==> config.mk <==
export PLATFORM = asap7
export DESIGN_NAME = zoom_level_sequencer
export DESIGN_NICKNAME = d
export VERILOG_FILES = /design/src/rtl/zoom_level_sequencer_pkg.sv /design/src/rtl/zoom_level_sequencer_btn_debounce.sv /design/src/rtl/zoom_level_sequencer.sv
export SDC_FILE = /design/constraint.sdc
export NUM_CORES = 1
export LEC_CHECK = 0
export ABC_AREA = 1
export BUFFER_PORTS_ARGS = -buffer_cell BUFx2_ASAP7_75t_R
export CAP_MARGIN = 0
export CELL_PAD_IN_SITES_DETAIL_PLACEMENT = 1
export CELL_PAD_IN_SITES_GLOBAL_PLACEMENT = 1
export CORE_ASPECT_RATIO = 0.75
export CORE_MARGIN = 2
export CORE_UTILIZATION = 45
export CORNER = WC
export DETAILED_ROUTE_END_ITERATION = 8
export HOLD_SLACK_MARGIN = 2.0
export PLACE_DENSITY = 0.81
export SYNTH_ARGS = -nofsm -noshare
export SYNTH_HDL_FRONTEND = slang
export SYNTH_SLANG_ARGS = --single-unit
==> constraint.sdc <==
# times in ps, capacitances in fF
create_clock -name clk -period 643 [get_ports clk]
set_input_delay 128.6 -clock clk [delete_from_list [all_inputs] [get_ports clk]]
set_output_delay 128.6 -clock clk [all_outputs]
set_load 2 [all_outputs]
==> src/rtl/zoom_level_sequencer_pkg.sv <==
// -----------------------------------------------------------------------------
// zoom_level_sequencer_pkg
//   Shared types for the zoom-level sequencer: algorithm codes, FSM states and
//   the helper that maps an algorithm to its scaling direction.
// -----------------------------------------------------------------------------
package zoom_level_sequencer_pkg;

  // Scaling algorithm select. NN/PR enlarge the image, DC/BA shrink it.
  typedef enum logic [1:0] {
    S_NN = 2'b00,
    S_PR = 2'b01,
    S_DC = 2'b10,
    S_BA = 2'b11
  } alg_e;

  // Configuration handshake states.
  typedef enum logic [1:0] {
    S_IDLE = 2'b00,
    S_PEND = 2'b01,
    S_REQ  = 2'b10
  } state_e;

  // 1 when the algorithm belongs to the upscale class.
  function automatic logic is_upscale(input alg_e alg);
    return (alg == S_NN) || (alg == S_PR);
  endfunction

endpackage

==> src/rtl/zoom_level_sequencer_btn_debounce.sv <==
// -----------------------------------------------------------------------------
// zoom_level_sequencer_btn_debounce
//   Counter-based debouncer for one button. The stable level follows the raw
//   input only after DEBOUNCE_CYC consecutive samples that disagree with it.
//   A rising edge of the stable level produces a one-cycle pulse, but only once
//   the button has been seen released since reset, so a button held through
//   reset release never fires.
//   The raw input is expected to be synchronous to clk (board-level
//   synchroniser upstream).
// Ports
//   clk       in   system clock
//   rst_n     in   asynchronous active-low reset
//   i_btn     in   raw button level, active-high
//   o_stable  out  debounced button level
//   o_rise    out  one-cycle pulse on a debounced press
// -----------------------------------------------------------------------------
module zoom_level_sequencer_btn_debounce #(
  parameter int DEBOUNCE_CYC = 16
) (
  input  logic clk,
  input  logic rst_n,
  input  logic i_btn,
  output logic o_stable,
  output logic o_rise
);

  localparam int CNT_W = (DEBOUNCE_CYC > 1) ? $clog2(DEBOUNCE_CYC) : 1;

  logic [CNT_W-1:0] r_cnt;
  logic             r_armed;

  // NOTE: sequential state uses non-blocking assignments so every register
  // samples the pre-edge values, independent of statement order.
  always_ff @(posedge clk or negedge rst_n) begin
    if (!rst_n) begin
      r_cnt    <= '0;
      r_armed  <= 1'b0;
      o_stable <= 1'b0;
      o_rise   <= 1'b0;
    end else begin
      o_rise <= 1'b0;
      if (!i_btn) r_armed <= 1'b1;
      if (i_btn == o_stable) begin
        r_cnt <= '0;
      end else if (r_cnt == CNT_W'(DEBOUNCE_CYC - 1)) begin
        // This is the DEBOUNCE_CYC-th disagreeing sample in a row.
        o_stable <= i_btn;
        r_cnt    <= '0;
        o_rise   <= i_btn & r_armed;
      end else begin
        r_cnt <= r_cnt + 1'b1;
      end
    end
  end

endmodule

==> src/rtl/zoom_level_sequencer.sv <==
// -----------------------------------------------------------------------------
// zoom_level_sequencer
//   Zoom-level controller for the scaling coprocessor. Debounced zoom buttons
//   move a target level; a new level/direction is handed to the scaler only
//   through a REQ/ACK handshake started while the engine is idle.
// Ports
//   clk               in   system clock
//   rst_n             in   asynchronous active-low reset
//   i_zoom_in_btn     in   raw zoom-in button
//   i_zoom_out_btn    in   raw zoom-out button
//   i_algorithm       in   00 NN, 01 PR (up), 10 DC, 11 BA (down)
//   i_engine_idle     in   scaler may take a new configuration
//   i_cfg_ack         in   scaler accepted o_cfg_* / geometry (1-cycle pulse)
//   o_cfg_req         out  configuration pending; outputs stable while high
//   o_shift_factor    out  committed level
//   o_scale_up        out  1 = upscale, 0 = downscale
//   o_img_width_out   out  committed output width
//   o_img_height_out  out  committed output height
// -----------------------------------------------------------------------------
module zoom_level_sequencer
  import zoom_level_sequencer_pkg::*;
#(
  parameter  int IMG_WIDTH_IN  = 160,
  parameter  int IMG_HEIGHT_IN = 120,
  parameter  int MAX_UP_LVL    = 3,
  parameter  int MAX_DN_LVL    = 2,
  parameter  int DEBOUNCE_CYC  = 16,
  parameter  int WRAP_EN       = 1,
  parameter  int LVL_W         = 2,
  localparam int W_OUT         = $clog2(IMG_WIDTH_IN << MAX_UP_LVL) + 1,
  localparam int H_OUT         = $clog2(IMG_HEIGHT_IN << MAX_UP_LVL) + 1
) (
  input  logic             clk,
  input  logic             rst_n,
  input  logic             i_zoom_in_btn,
  input  logic             i_zoom_out_btn,
  input  logic [1:0]       i_algorithm,
  input  logic             i_engine_idle,
  input  logic             i_cfg_ack,
  output logic             o_cfg_req,
  output logic [LVL_W-1:0] o_shift_factor,
  output logic             o_scale_up,
  output logic [W_OUT-1:0] o_img_width_out,
  output logic [H_OUT-1:0] o_img_height_out
);

  localparam logic [W_OUT-1:0] W_IN = W_OUT'(IMG_WIDTH_IN);
  localparam logic [H_OUT-1:0] H_IN = H_OUT'(IMG_HEIGHT_IN);

  logic             w_in_ev;
  logic             w_out_ev;
  logic             w_in_stable;
  logic             w_out_stable;
  logic             w_unused_stable;
  logic             w_class_up;
  logic [LVL_W-1:0] w_lvl_max;
  logic             w_dirty;

  logic [LVL_W-1:0] r_target;
  logic             r_cls;
  logic [LVL_W-1:0] r_active;
  state_e           r_state;

  zoom_level_sequencer_btn_debounce #(.DEBOUNCE_CYC(DEBOUNCE_CYC)) u_deb_in (
    .clk      (clk),
    .rst_n    (rst_n),
    .i_btn    (i_zoom_in_btn),
    .o_stable (w_in_stable),
    .o_rise   (w_in_ev)
  );

  zoom_level_sequencer_btn_debounce #(.DEBOUNCE_CYC(DEBOUNCE_CYC)) u_deb_out (
    .clk      (clk),
    .rst_n    (rst_n),
    .i_btn    (i_zoom_out_btn),
    .o_stable (w_out_stable),
    .o_rise   (w_out_ev)
  );

  // Only the press pulses steer the level; the stable levels are spare.
  assign w_unused_stable = w_in_stable ^ w_out_stable;

  assign w_class_up = is_upscale(alg_e'(i_algorithm));
  assign w_lvl_max  = w_class_up ? LVL_W'(MAX_UP_LVL) : LVL_W'(MAX_DN_LVL);
  // Work to do whenever the requested level or direction differs from the
  // committed configuration.
  assign w_dirty    = (r_target != r_active) || (r_cls != o_scale_up);

  // Target level: follows button events continuously, regardless of handshake.
  always_ff @(posedge clk or negedge rst_n) begin
    if (!rst_n) begin
      r_target <= '0;
      r_cls    <= 1'b1;
    end else begin
      r_cls <= w_class_up;
      if (w_class_up != r_cls) begin
        // A direction change invalidates the old level; it beats any event.
        r_target <= '0;
      end else if (w_in_ev && !w_out_ev) begin
        if (r_target >= w_lvl_max) r_target <= (WRAP_EN != 0) ? '0 : r_target;
        else                       r_target <= r_target + 1'b1;
      end else if (w_out_ev && !w_in_ev) begin
        if (r_target != '0) r_target <= r_target - 1'b1;
      end
    end
  end

  // Handshake FSM. The configuration outputs are registers loaded only on
  // entry to S_REQ, so they cannot move while o_cfg_req is high.
  always_ff @(posedge clk or negedge rst_n) begin
    if (!rst_n) begin
      r_state          <= S_IDLE;
      r_active         <= '0;
      o_cfg_req        <= 1'b0;
      o_shift_factor   <= '0;
      o_scale_up       <= 1'b1;
      o_img_width_out  <= W_IN;
      o_img_height_out <= H_IN;
    end else begin
      case (r_state)
        S_IDLE: begin
          if (w_dirty) r_state <= S_PEND;
        end
        S_PEND: begin
          if (!w_dirty) begin
            r_state <= S_IDLE;
          end else if (i_engine_idle) begin
            o_shift_factor   <= r_target;
            o_scale_up       <= r_cls;
            o_img_width_out  <= r_cls ? (W_IN << r_target) : (W_IN >> r_target);
            o_img_height_out <= r_cls ? (H_IN << r_target) : (H_IN >> r_target);
            o_cfg_req        <= 1'b1;
            r_state          <= S_REQ;
          end
        end
        S_REQ: begin
          if (i_cfg_ack) begin
            r_active  <= o_shift_factor;
            o_cfg_req <= 1'b0;
            r_state   <= S_IDLE;
          end
        end
        default: r_state <= S_IDLE;
      endcase
    end
  end

endmodule

# After elaboration in Yosys (flattened, before gate mapping)
# Cells that the tools add are included.
# W data, S select, Z words.
dict set report word_totals {
  word_cells 89
  reg_bits 48
}
dict set report classes {
  n_addsub 4
  n_lt_le_gt_ge 1
  mux 25
  eq_ne 15
  n_shift 4
  bitwise 4
  n_reduce_logical 19
}
# cell n
set op_table {}
lappend op_table {{$mux W2} 9}
lappend op_table {{$mux W4} 4}
lappend op_table {{$mux W12} 1}
lappend op_table {{$shl A8 B2 Y12 const A} 1}
lappend op_table {{$shr A8 B2 Y12 const A} 1}
lappend op_table {{$mux W11} 1}
lappend op_table {{$shl A7 B2 Y11 const A} 1}
lappend op_table {{$shr A7 B2 Y11 const A} 1}
lappend op_table {{$add A4 B1 Y4 const B} 2}
lappend op_table {{$eq A4 B4 Y1 const B} 2}
lappend op_table {{$mux W1} 8}
lappend op_table {{$ne A2 B2 Y1 const B} 4}
lappend op_table {{$reduce_and A2 Y1} 4}
lappend op_table {{$pmux W2 S3} 1}
lappend op_table {{$reduce_and A3 Y1} 2}
lappend op_table {{$reduce_bool A3 Y1} 2}
lappend op_table {{$eq A2 B1 Y1 const B} 2}
lappend op_table {{$logic_not A2 Y1} 2}
lappend op_table {{$reduce_and A4 Y1} 1}
lappend op_table {{$reduce_bool A2 Y1} 2}
lappend op_table {{$ne A3 B3 Y1 const B} 1}
lappend op_table {{$add A2 B1 Y2 const B} 1}
lappend op_table {{$and A1 B1 Y1} 2}
lappend op_table {{$eq A1 B1 Y1} 2}
lappend op_table {{other kinds (10)} 15}

# Longest topological paths before layout
# Gate-level depths: netlist of the first run.
dict set report depth {
  ltp_word 7
  mapped_depth 7
}

# Modules after synthesis
# A second synthesis of the first run with hierarchy kept.
dict set report unflattened {
  cells_unflattened 260
  area_unflattened_um2 35.619
}
# module seq_area_each_um2 instances area_per_inst_um2 cells_each
set modules_own_cells {}
lappend modules_own_cells {zoom_level_sequencer 10.614 1 25.355 196}
lappend modules_own_cells {zoom_level_sequencer_btn_debounce 2.654 2 5.132 32}

# Worst setup path before layout of the first run
# No wires, ideal clock.
dict set report synth_timing {
  path_type {input port to flip-flop}
  from {input i_engine_idle}
  to {register o_shift_factor[1]}
  t_required_ps 606.9
  slack_ps 270.8
  arrival_time_ps 336.1
  setup_ps 36.1
  path_stages 7
  path_cell_list {INVx1 OR3x1 BUFx2 AOI21x1 BUFx6f NAND2x1 NAND2x2}
}
dict set report synth_via {
  elab_chain_cells 1
}
# item line
set synth_lines {}
lappend synth_lines {{start, declared} zoom_level_sequencer.sv:38} ;# input logic i_engine_idle,
lappend synth_lines {{$reduce_and A3 Y1 (no source line)} --}
lappend synth_lines {{end signal, assigned} zoom_level_sequencer.sv:128} ;# o_shift_factor <= r_target;
lappend synth_lines {{end, declared} zoom_level_sequencer.sv:41} ;# output logic [LVL_W-1:0] o_shift_factor,
# Every way passes these cells.
# A chain may end at the register's enable or synchronous reset.

# Worst setup path after layout of the first run
dict set report layout_timing {
  from {register r_cls}
  to {register o_img_height_out[1]}
}
dict set report layout_via {
  elab_chain_cells 3
}
# item line
set layout_lines {}
lappend layout_lines {{start, declared} zoom_level_sequencer.sv:60} ;# logic r_cls;
lappend layout_lines {{start signal, assigned} zoom_level_sequencer.sv:95} ;# r_cls <= w_class_up;
lappend layout_lines {{$ne A1 B1 Y1} zoom_level_sequencer.sv:87} ;# assign w_dirty = (r_target != r_active) || (r_cls != o_scale_up);
lappend layout_lines {{$logic_or A1 B1 Y1} zoom_level_sequencer.sv:87}
lappend layout_lines {{$reduce_and A3 Y1 (no source line)} --}
lappend layout_lines {{end signal, assigned} zoom_level_sequencer.sv:131} ;# o_img_height_out <= r_cls ? (H_IN << r_target) : (H_IN >> r_target);
lappend layout_lines {{end, declared} zoom_level_sequencer.sv:44} ;# output logic [H_OUT-1:0] o_img_height_out
# Several ways; a longest one is shown, not always the timed one.

==> results of run 1 <==
==> power by group <==
part / internal [mW] / leakage, nW / switching [mW] / total, mW
Combinational: 0.0239 / 267 / 0.0477 / 0.0718
Clock: 0.0185 / 14.6 / 0.0190 / 0.0375
Sequential: 0.0566 / 87.7 / 0.00490 / 0.0615
Total: 0.0989 / 369 / 0.0716 / 0.171
==> cell type report <==
cell class                      instances  area [um2]
Clock buffer                            8       0.889
Fill cell                             524        33.2
Inverter                               48        2.11
Multi-Input combinational cell        138        13.8
Sequential cell                        42        15.9
Tap cell                               54        1.57
Tie cell                               46        2.01
Timing Repair Buffer                   35        2.60
==> metal layers <==
layer,wire (um),share of wire (%),GRT usage (%),vias to the layer above
M5,22,3.7,1.35,0
M1,-,-,-,820
M6,0,0,0,0
M4,39,6.5,1.85,28
M3,310,51,10.1,66
M2,230,38,9.55,1130
M7,0,0,0,-
==> logic make-up (layout without fill, tap and decap cells) <==
logic type / after synthesis / count (layout) / synth area share (%)
and+or+nand+nor: 94 / 94 / 25.9
xor gates and xnor gates: 6 / 6 / 2.88
AOI/OAI and AO/OA: 38 / 38 / 12.4
buffers and inverters: 64 / 91 / 10.9
other: 2 / 46 / 0.262
DFF: 42 / 42 / 47.6
==> final timing paths <==
kind,to,depth (start not counted)
min in group asynchronous,u_deb_out.r_armed,1
hold reg to reg,u_deb_out.r_armed,1
hold / removal,u_deb_out.r_armed,2
setup / recovery,o_img_height_out[1],5
max in group asynchronous,o_scale_up,2
setup reg to reg,o_img_height_out[1],5
==> cell usage in the layout (no fill, tap or decap), drive strengths merged, types with 2 or more instances in the layout <==
cell type	count
AOI21	2
INV	48
AND2	8
NOR2	21
XOR2	5
NAND2	51
DFFASRHQN	42
AND3	8
OAI21	23
NAND3	2
TIEHI	42
AO21	11
AND4	2
BUF	43
TIELO	4
==> state kept, by name (all words and copies together) (netlist names), 2 cells and up <==
signal and cells:
u_deb_in.r_cnt 4, u_deb_out.r_cnt 4, r_state 2, o_shift_factor 2
o_img_width_out 9, o_img_height_out 8, r_active 2, r_target 2
==> per-stage QoR <==
stage / setup WS [ps] / hold WS, ps
finish: 150 / 53.8
global route: 129 / 47.1
CTS: 151 / 52.1
detailed placement: 158 / 81.8
global placement: 161 / 81.4
floorplan: 271 / 77.1
==> impl_metrics.env, run 1 <==
export IMPL_worstPathCellList="XOR2x2 -> NOR3x1 -> BUFx2 -> OAI21x1 -> NAND2x2"
export IMPL_numCtsBuffers=5
export IMPL_leakage_nw=369
export IMPL_finClkSkew_ps=8.34
export IMPL_rsz0062_at_grt="no"
export IMPL_max_freq_mhz=2030
export IMPL_drive_gt1_share_pct=19.6
export IMPL_grt_pass1_vias=2072
export IMPL_place_inst=363
export IMPL_yosysUniqueCellTypes=24
export IMPL_drc=0
export IMPL_synth_top_cell_area_share_pct=47.6
export IMPL_ys_ff_latch=42
export IMPL_status="completed"
export IMPL_syn_avg_cell_area_um2=0.136
export IMPL_fin_setup_tns_ps=0
export IMPL_crit_fanout=12
export IMPL_cts_repair_resized=0
export IMPL_period_needed_ps=493
export IMPL_fin_crit_sh_pct=76.6
export IMPL_crit_family="flip-flops"
export IMPL_vdd_drop_max_v=0.00194
export IMPL_power_density_mw_per_mm2=4400
export IMPL_cts_setup_buffers=0
export IMPL_synthTopCellsByCount="NAND2x1 (48), INVx1 (47), DFFASRHQNx1 (42), OAI21x1 (23), NOR2x1 (21)"
export IMPL_ys_flop_type="DFFASRHQNx1"
export IMPL_yosysMostFrequentCell="NAND2x1"
export IMPL_dieArea_um2=160
export IMPL_nets=324
export IMPL_finalSetupViolCount=0
export IMPL_syn_instance_count=246
export IMPL_cts_tree="done"
export IMPL_drtAntennaViolNets=0
export IMPL_clk_path_buf_depth=2
export IMPL_maxSlewHeadroom_pct=41.7
export IMPL_async_flop_share_pct=100
export IMPL_required_ps=696
export IMPL_antennaDiodeCount=0
export IMPL_cts_sinks=42
export IMPL_critPathCaptureType="register"
export IMPL_drv_cap=0
export IMPL_place_area_um2=38.0
export IMPL_hold_path_class="in -> reg"
export IMPL_critical_path_class="reg -> reg"
export IMPL_vias=2044
export IMPL_drt_iter0_drc=42
export IMPL_post_layout_nonfiller_instances=371
export IMPL_crit_path_start_kind="register"
export IMPL_fin_util_pct=54.0
export IMPL_reg2reg_from="r_cls"
export IMPL_synth_area_leaders="DFFASRHQNx1 (48%), NAND2x1 (13%), OAI21x1 (8.0%)"
export IMPL_ys_warn_count=1
export IMPL_arrival_ps=546
export IMPL_area_growth_pct=16.3
export IMPL_die_h_um=11.5
export IMPL_viasPerCell=5.51
export IMPL_grt_max_degree=24
export IMPL_clk_pin_slew_ps=59
export IMPL_die_w_um=14.0
export IMPL_drtPass1Iterations=2
export IMPL_clockRootBuffer="BUFx2"
export IMPL_grt_ovfl_total=0
export IMPL_htree_num_levels=2
export IMPL_start_util_pct=46.4
export IMPL_holdBufCountCts=0
export IMPL_tightest_slew_ps=187
export IMPL_routedWlPerCell_um=1.62
export IMPL_grt_pass1_wl_um=995
export IMPL_ios=35
export IMPL_hold_viol_final=0
export IMPL_ff2ff_setup_slack_ps=150
export IMPL_fp_row_count=27
export IMPL_drt_wl_total_um=602
export IMPL_core_um2=72.0
export IMPL_finalPower_mw=0.171
export IMPL_insertion_delay_ps=81
export IMPL_synth_area_um2=33.4
export IMPL_place_hpwl_um=486
export IMPL_crit_buf_inv=1
export IMPL_grt_use_total_pct=4.73
export IMPL_drv_slew=0
export IMPL_synth_top_area_cell="DFFASRHQNx1"
export IMPL_max_stage_delay_ps=150
export IMPL_yosysSeqAreaShare_pct=47.6
export IMPL_place_gp_congestion=0.528
export IMPL_worstHoldStart="i_zoom_out_btn"
export IMPL_critPathSlowestCell="DFFASRHQNx1"
export IMPL_io_buffers=29
export IMPL_final_cell_area_um2=38.9
export IMPL_crit_start="r_cls"
Power figures use the tool's default switching activity.
==> run 2, diff against run 1 <==
CORE_UTILIZATION = 42   (was 45)
PLACE_DENSITY = 0.79   (was 0.81)
clock period = 420 ps   (was 643 ps; I/O delays follow)
==> run 2 against run 1 <==
Against the previous run:
- clock skew decreased by 0.22 ps
- combinational power increased by 57%
- clock power rose by 21%
- critical path depth up 1
- die area increased by 4.9%
- sequential power up 53%
- power is 48% higher
- via count increased by 2.4%
- global-route usage decreased by 0.26 points
- routed wire length fell by 1.2%
- critical path type unchanged
==> impl_metrics.env, run 2 (synthesis results as in run 1) <==
export IMPL_drt_wl_total_um=595
export IMPL_finalSetupViolCount=0
export IMPL_r2r_end="o_shift_factor[1]"
export IMPL_wl_m3_um=295
export IMPL_drtPass1Iterations=2
export IMPL_place_hpwl_um=470
export IMPL_vdd_drop_max_v=0.00306
export IMPL_antennaDiodeCount=0
export IMPL_ios=35
export IMPL_status="completed"
export IMPL_io_buffers=29
export IMPL_finClkSkew_ps=8.12
export IMPL_vias=2093
export IMPL_crit_path_start_kind="register"
export IMPL_cts_sinks=42
export IMPL_worstPathCellList="XOR2x2 -> NOR2x1 -> AOI21x1 -> BUFx3 -> NAND2x1 -> NAND2x2"
export IMPL_required_ps=473
export IMPL_grt_ovfl_total=0
export IMPL_grt_pass1_vias=2053
export IMPL_fill_cells=561
export IMPL_core_um2=77.2
export IMPL_dieArea_um2=168
export IMPL_critPathCaptureType="register"
export IMPL_ff2ff_setup_slack_ps=58
export IMPL_insertion_delay_ps=80
export IMPL_register_area_um2=15.9
export IMPL_hold_viol_final=0
export IMPL_final_common_cell="NAND2x1"
export IMPL_hold_path_class="in -> reg"
export IMPL_grt_max_degree=29
export IMPL_rsz0062_at_grt="no"
export IMPL_area_growth_pct=16.6
export IMPL_arrival_ps=415
export IMPL_drtAntennaViolNets=0
export IMPL_mostFrequentLayoutCells="NAND2x1 (48), INVx1 (47), DFFASRHQNx1 (42), TIEHIx1 (42), BUFx2 (41)"
export IMPL_drc=0
export IMPL_fin_crit_sh_pct=86.2
export IMPL_cp_endpoint="o_shift_factor[1]"
export IMPL_max_freq_mhz=2760
export IMPL_clockRootBuffer="BUFx2"
export IMPL_drive_gt1_share_pct=20.3
export IMPL_largest_reg_flops=9
export IMPL_die_w_um=14.3
export IMPL_cts_repair_resized=0
export IMPL_fin_setup_tns_ps=0
export IMPL_crit_start="r_active[0]"
export IMPL_grt_use_total_pct=4.47
export IMPL_multi_input_area_um2=13.8
export IMPL_numCtsBuffers=5
export IMPL_r2r_cells=6
export IMPL_clk_pin_slew_ps=58
export IMPL_clk_path_buf_depth=2
export IMPL_start_util_pct=43.3
export IMPL_critical_path_class="reg -> reg"
export IMPL_grt_pass1_wl_um=989
export IMPL_finalPower_mw=0.252
export IMPL_largest_register="o_img_width_out"
export IMPL_leakage_nw=371
export IMPL_die_h_um=11.7
export IMPL_drv_slew=0
export IMPL_routedWlPerCell_um=1.58
export IMPL_fin_util_pct=50.5
export IMPL_drv_cap=0
export IMPL_cts_tree="done"
export IMPL_holdBufCountCts=0
export IMPL_cts_setup_buffers=0
export IMPL_tightest_slew_ps=218
export IMPL_worst_hold_slack_ps=11.7
export IMPL_place_gp_congestion=0.526
export IMPL_reg2reg_from="r_active[0]"
export IMPL_reg_top3="o_img_width_out (9), o_img_height_out (8)"
export IMPL_nets=328
export IMPL_highest_layer="M5"
export IMPL_wl_m4_um=38
export IMPL_fp_row_count=28
export IMPL_period_needed_ps=362
export IMPL_viasPerCell=5.57
export IMPL_power_density_mw_per_mm2=6470
export IMPL_drt_iter0_drc=26
export IMPL_htree_num_levels=2
export IMPL_critPathSlowestCell="DFFASRHQNx1"
export IMPL_drt_m2_wl_um=246
export IMPL_max_stage_delay_ps=114
export IMPL_maxSlewHeadroom_pct=31.9
export IMPL_crit_fanout=14
[run 2: per-layer routing]
metal,global-route usage [%],up-vias
M1,-,827
M2,9.82,1165
M3,9.24,76
M4,1.62,25
M5,0.953,0
M6,0,0
M7,0,-
[run 2: critical path: cells and delay by family, from the launching register on]
family                 cells  cell delay (ps)
XOR/XNOR                   1               65
buffers and inverters      1               60
AND/OR/NAND/NOR            3               71
flip-flops                 1              114
AO/OA/AOI/OAI              1               23
[run 2: cell type report]
class,instances,share of cell area (%)
repair buffers,39,7.48
clock inverters,1,0.187
multi-input cells,138,35.3
tie cells,46,5.16
clock buffers,6,1.38
well taps,56,4.19
inverters,48,5.42
flip-flops and latches,42,40.9
[run 2: through the flow]
stage	setup slack (ps)	cell area (um2)	std cells
global placement	62.0	38.4	369
CTS	57.2	39.0	376
finish	58.2	39.0	376
global route	39.5	39.0	376
floorplan	59.1	35.4	290
detailed placement	59.6	38.4	369
[run 2: report_power, final]
part | switching [mW] | internal, mW | total, mW | leakage, nW
Combinational | 0.0741 | 0.0389 | 0.113 | 274
Sequential | 0.00722 | 0.0866 | 0.0939 | 87.7
Clock | 0.0285 | 0.0167 | 0.0452 | 9.08
[run 2: worst min-delay path by stage]
stage                                  from  cells past startpoint                  end  slack (ps)
after floorplan                       rst_n                      0  o_img_height_out[3]          41
after global placement    u_deb_out.r_armed                      1    u_deb_out.r_armed          82
after detailed placement   u_deb_in.r_armed                      1     u_deb_in.r_armed          82
after CTS                     i_zoom_in_btn                      2     u_deb_in.r_armed          10
after global routing          i_zoom_in_btn                      2     u_deb_in.r_armed           7
final                         i_zoom_in_btn                      2     u_deb_in.r_armed          12
==> run 3, diff against run 2 <==
CORE_ASPECT_RATIO = 2   (was 0.75)
PLACE_DENSITY = 0.8   (was 0.79)
==> run 3 against run 2 <==
Against the previous run:
- utilization up 1.9 points
- power up 7.9%
- die area up 2.1%
- global-route usage up 0.053 points
- register-to-register slack worse by 9 ps
- combinational power about the same
- setup slack worse by 9.1 ps
- critical path depth up 1
- cell area up 3.7%
- critical path type unchanged
- largest power group unchanged
==> impl_metrics.env, run 3 (synthesis results as in run 1) <==
export IMPL_grt_use_total_pct=4.53
export IMPL_p_sw_mw=0.112
export IMPL_routedWlPerCell_um=1.45
export IMPL_dieArea_um2=171
export IMPL_largest_register="o_img_width_out"
export IMPL_hold_viol_final=0
export IMPL_antennaDiodeCount=0
export IMPL_die_h_um=16.6
export IMPL_drt_wl_total_um=599
export IMPL_place_hpwl_um=492
export IMPL_crit_path_start_kind="register"
export IMPL_grt_pass1_vias=2052
export IMPL_die_w_um=10.3
export IMPL_vias=2020
export IMPL_area_growth_pct=20.9
export IMPL_start_util_pct=43.3
export IMPL_period_needed_ps=371
export IMPL_fin_util_pct=52.4
export IMPL_vdd_drop_max_v=0.00198
export IMPL_ios=35
export IMPL_io_buffers=29
export IMPL_cts_tree="done"
export IMPL_clk_pin_slew_ps=39
export IMPL_grt_max_degree=29
export IMPL_clockRootBuffer="BUFx4"
export IMPL_status="completed"
export IMPL_drtPass1Iterations=2
export IMPL_drive_gt1_share_pct=20.6
export IMPL_numCtsBuffers=5
export IMPL_reg_top3="o_img_width_out (9), o_img_height_out (8)"
export IMPL_largest_reg_flops=9
export IMPL_fill_cells=573
export IMPL_sw_frac_of_total_pct=41.0
export IMPL_insertion_delay_ps=82
export IMPL_finClkSkew_ps=5.96
export IMPL_drc=0
export IMPL_place_gp_congestion=0.493
export IMPL_crit_buf_inv=2
export IMPL_fin_setup_tns_ps=0
export IMPL_clk_path_buf_depth=2
export IMPL_viasPerCell=4.89
export IMPL_required_ps=475
export IMPL_max_stage_delay_ps=96
export IMPL_fin_crit_sh_pct=88.3
export IMPL_p_clk_share_pct=22.6
export IMPL_leakage_nw=381
export IMPL_crit_fanout=8
export IMPL_grt_ovfl_total=0
export IMPL_final_common_cell="NAND2x1"
export IMPL_worstPathCellList="BUFx2 -> INVx2 -> NAND2x1 -> NAND2x1 -> NAND2x1 -> OAI21x1 -> OAI21x1"
export IMPL_power_share_combinational_pct=42.8
export IMPL_htree_num_levels=2
export IMPL_cts_repair_resized=0
export IMPL_rsz0062_at_grt="no"
export IMPL_critPathCaptureType="register"
export IMPL_tightest_slew_ps=211
export IMPL_drv_slew=0
export IMPL_maxSlewHeadroom_pct=34.1
export IMPL_place_inst=405
export IMPL_p_int_mw=0.160
export IMPL_fp_row_count=46
export IMPL_cts_sinks=42
export IMPL_drv_cap=0
export IMPL_core_um2=77.1
export IMPL_place_area_um2=39.5
export IMPL_max_freq_mhz=2700
export IMPL_critPathSlowestCell="DFFASRHQNx1"
export IMPL_arrival_ps=426
export IMPL_final_cell_area_um2=40.4
export IMPL_cts_setup_buffers=0
export IMPL_crit_family="simple AND/OR/NAND/NOR gates"
export IMPL_post_layout_nonfiller_instances=413
export IMPL_mostFrequentLayoutCells="NAND2x1 (48), INVx1 (47), DFFASRHQNx1 (42), TIEHIx1 (42), BUFx2 (35)"
export IMPL_nets=328
export IMPL_holdBufCountCts=0
export IMPL_drt_iter0_drc=12
export IMPL_drtAntennaViolNets=0
export IMPL_finalSetupViolCount=0
export IMPL_power_density_mw_per_mm2=6730
export IMPL_finalPower_mw=0.272
export IMPL_hold_path_class="in -> reg"
export IMPL_grt_pass1_wl_um=1010
export IMPL_pwr_share_seq_pct=34.6
export IMPL_cp_common_cell="NAND2x1"
export IMPL_critical_path_class="reg -> reg"
==> run 3: cell types whose count changed in the layout (fill, tap and decap cells not counted), sizes merged <==
cell | before | now
BUF | 45 | 46
==> run 3: through the flow <==
stage,worst slack [ps],hold slack (ps)
2_1_floorplan,59.1,41.2
3_3_place_gp,54.1,81.0
3_5_place_dp,47.1,81.7
4_1_cts,47.9,12.7
5_1_grt,31.7,9.34
6_report,49.1,14.5
==> run 3: final timing paths <==
check / from / endpoint / slack [ps] / depth (start not counted)
worst max-delay path: r_target[0] / r_target[1] / 49 / 7
worst min-delay path: i_zoom_out_btn / u_deb_out.r_armed / 14 / 2
worst max register to register: r_target[0] / r_target[1] / 49 / 7
worst min register to register: u_deb_out.r_armed / u_deb_out.r_armed / 81 / 1
max in group asynchronous: rst_n / o_img_width_out[3] / 240 / 2
min in group asynchronous: rst_n / o_img_width_out[4] / 31 / 1
==> run 3: final cells by class <==
type                    count  area, um2  area share [%]
well taps                  92       2.68            6.64
multi-input cells         138       13.8            34.0
tie cells                  46       2.01            4.98
clock inverters             1     0.0875           0.216
inverters                  48       2.11            5.23
repair buffers             39       2.96            7.32
flip-flops and latches     42       15.9            39.4
clock buffers               7      0.889            2.20
==> run 3: worst register-to-register path, stage delays in order, from the launching register on <==
cell and delay [ps]:
DFFASRHQNx1 96, BUFx2 57, INVx2 43, NAND2x1 47, NAND2x1 32, NAND2x1 28
OAI21x1 23, OAI21x1 21
==> run 3: power by group through the flow <==
stage	combinational (mW)	clock [mW]	sequential [mW]
after global routing	0.125	0.0653	0.0949
after CTS	0.119	0.0629	0.0943
final	0.116	0.0615	0.0941
after floorplan	0.0956	0	0.0952
after global placement	0.116	0	0.0959
after detailed placement	0.118	0	0.0963
==> run 3: layer usage <==
metal	up-vias	wire [um]	track usage, %
M7	-	0	0
M6	0	0	0
M5	0	26	1.82
M4	22	39	1.66
M3	75	329	10.1
M2	1095	204	8.33
M1	828	-	-
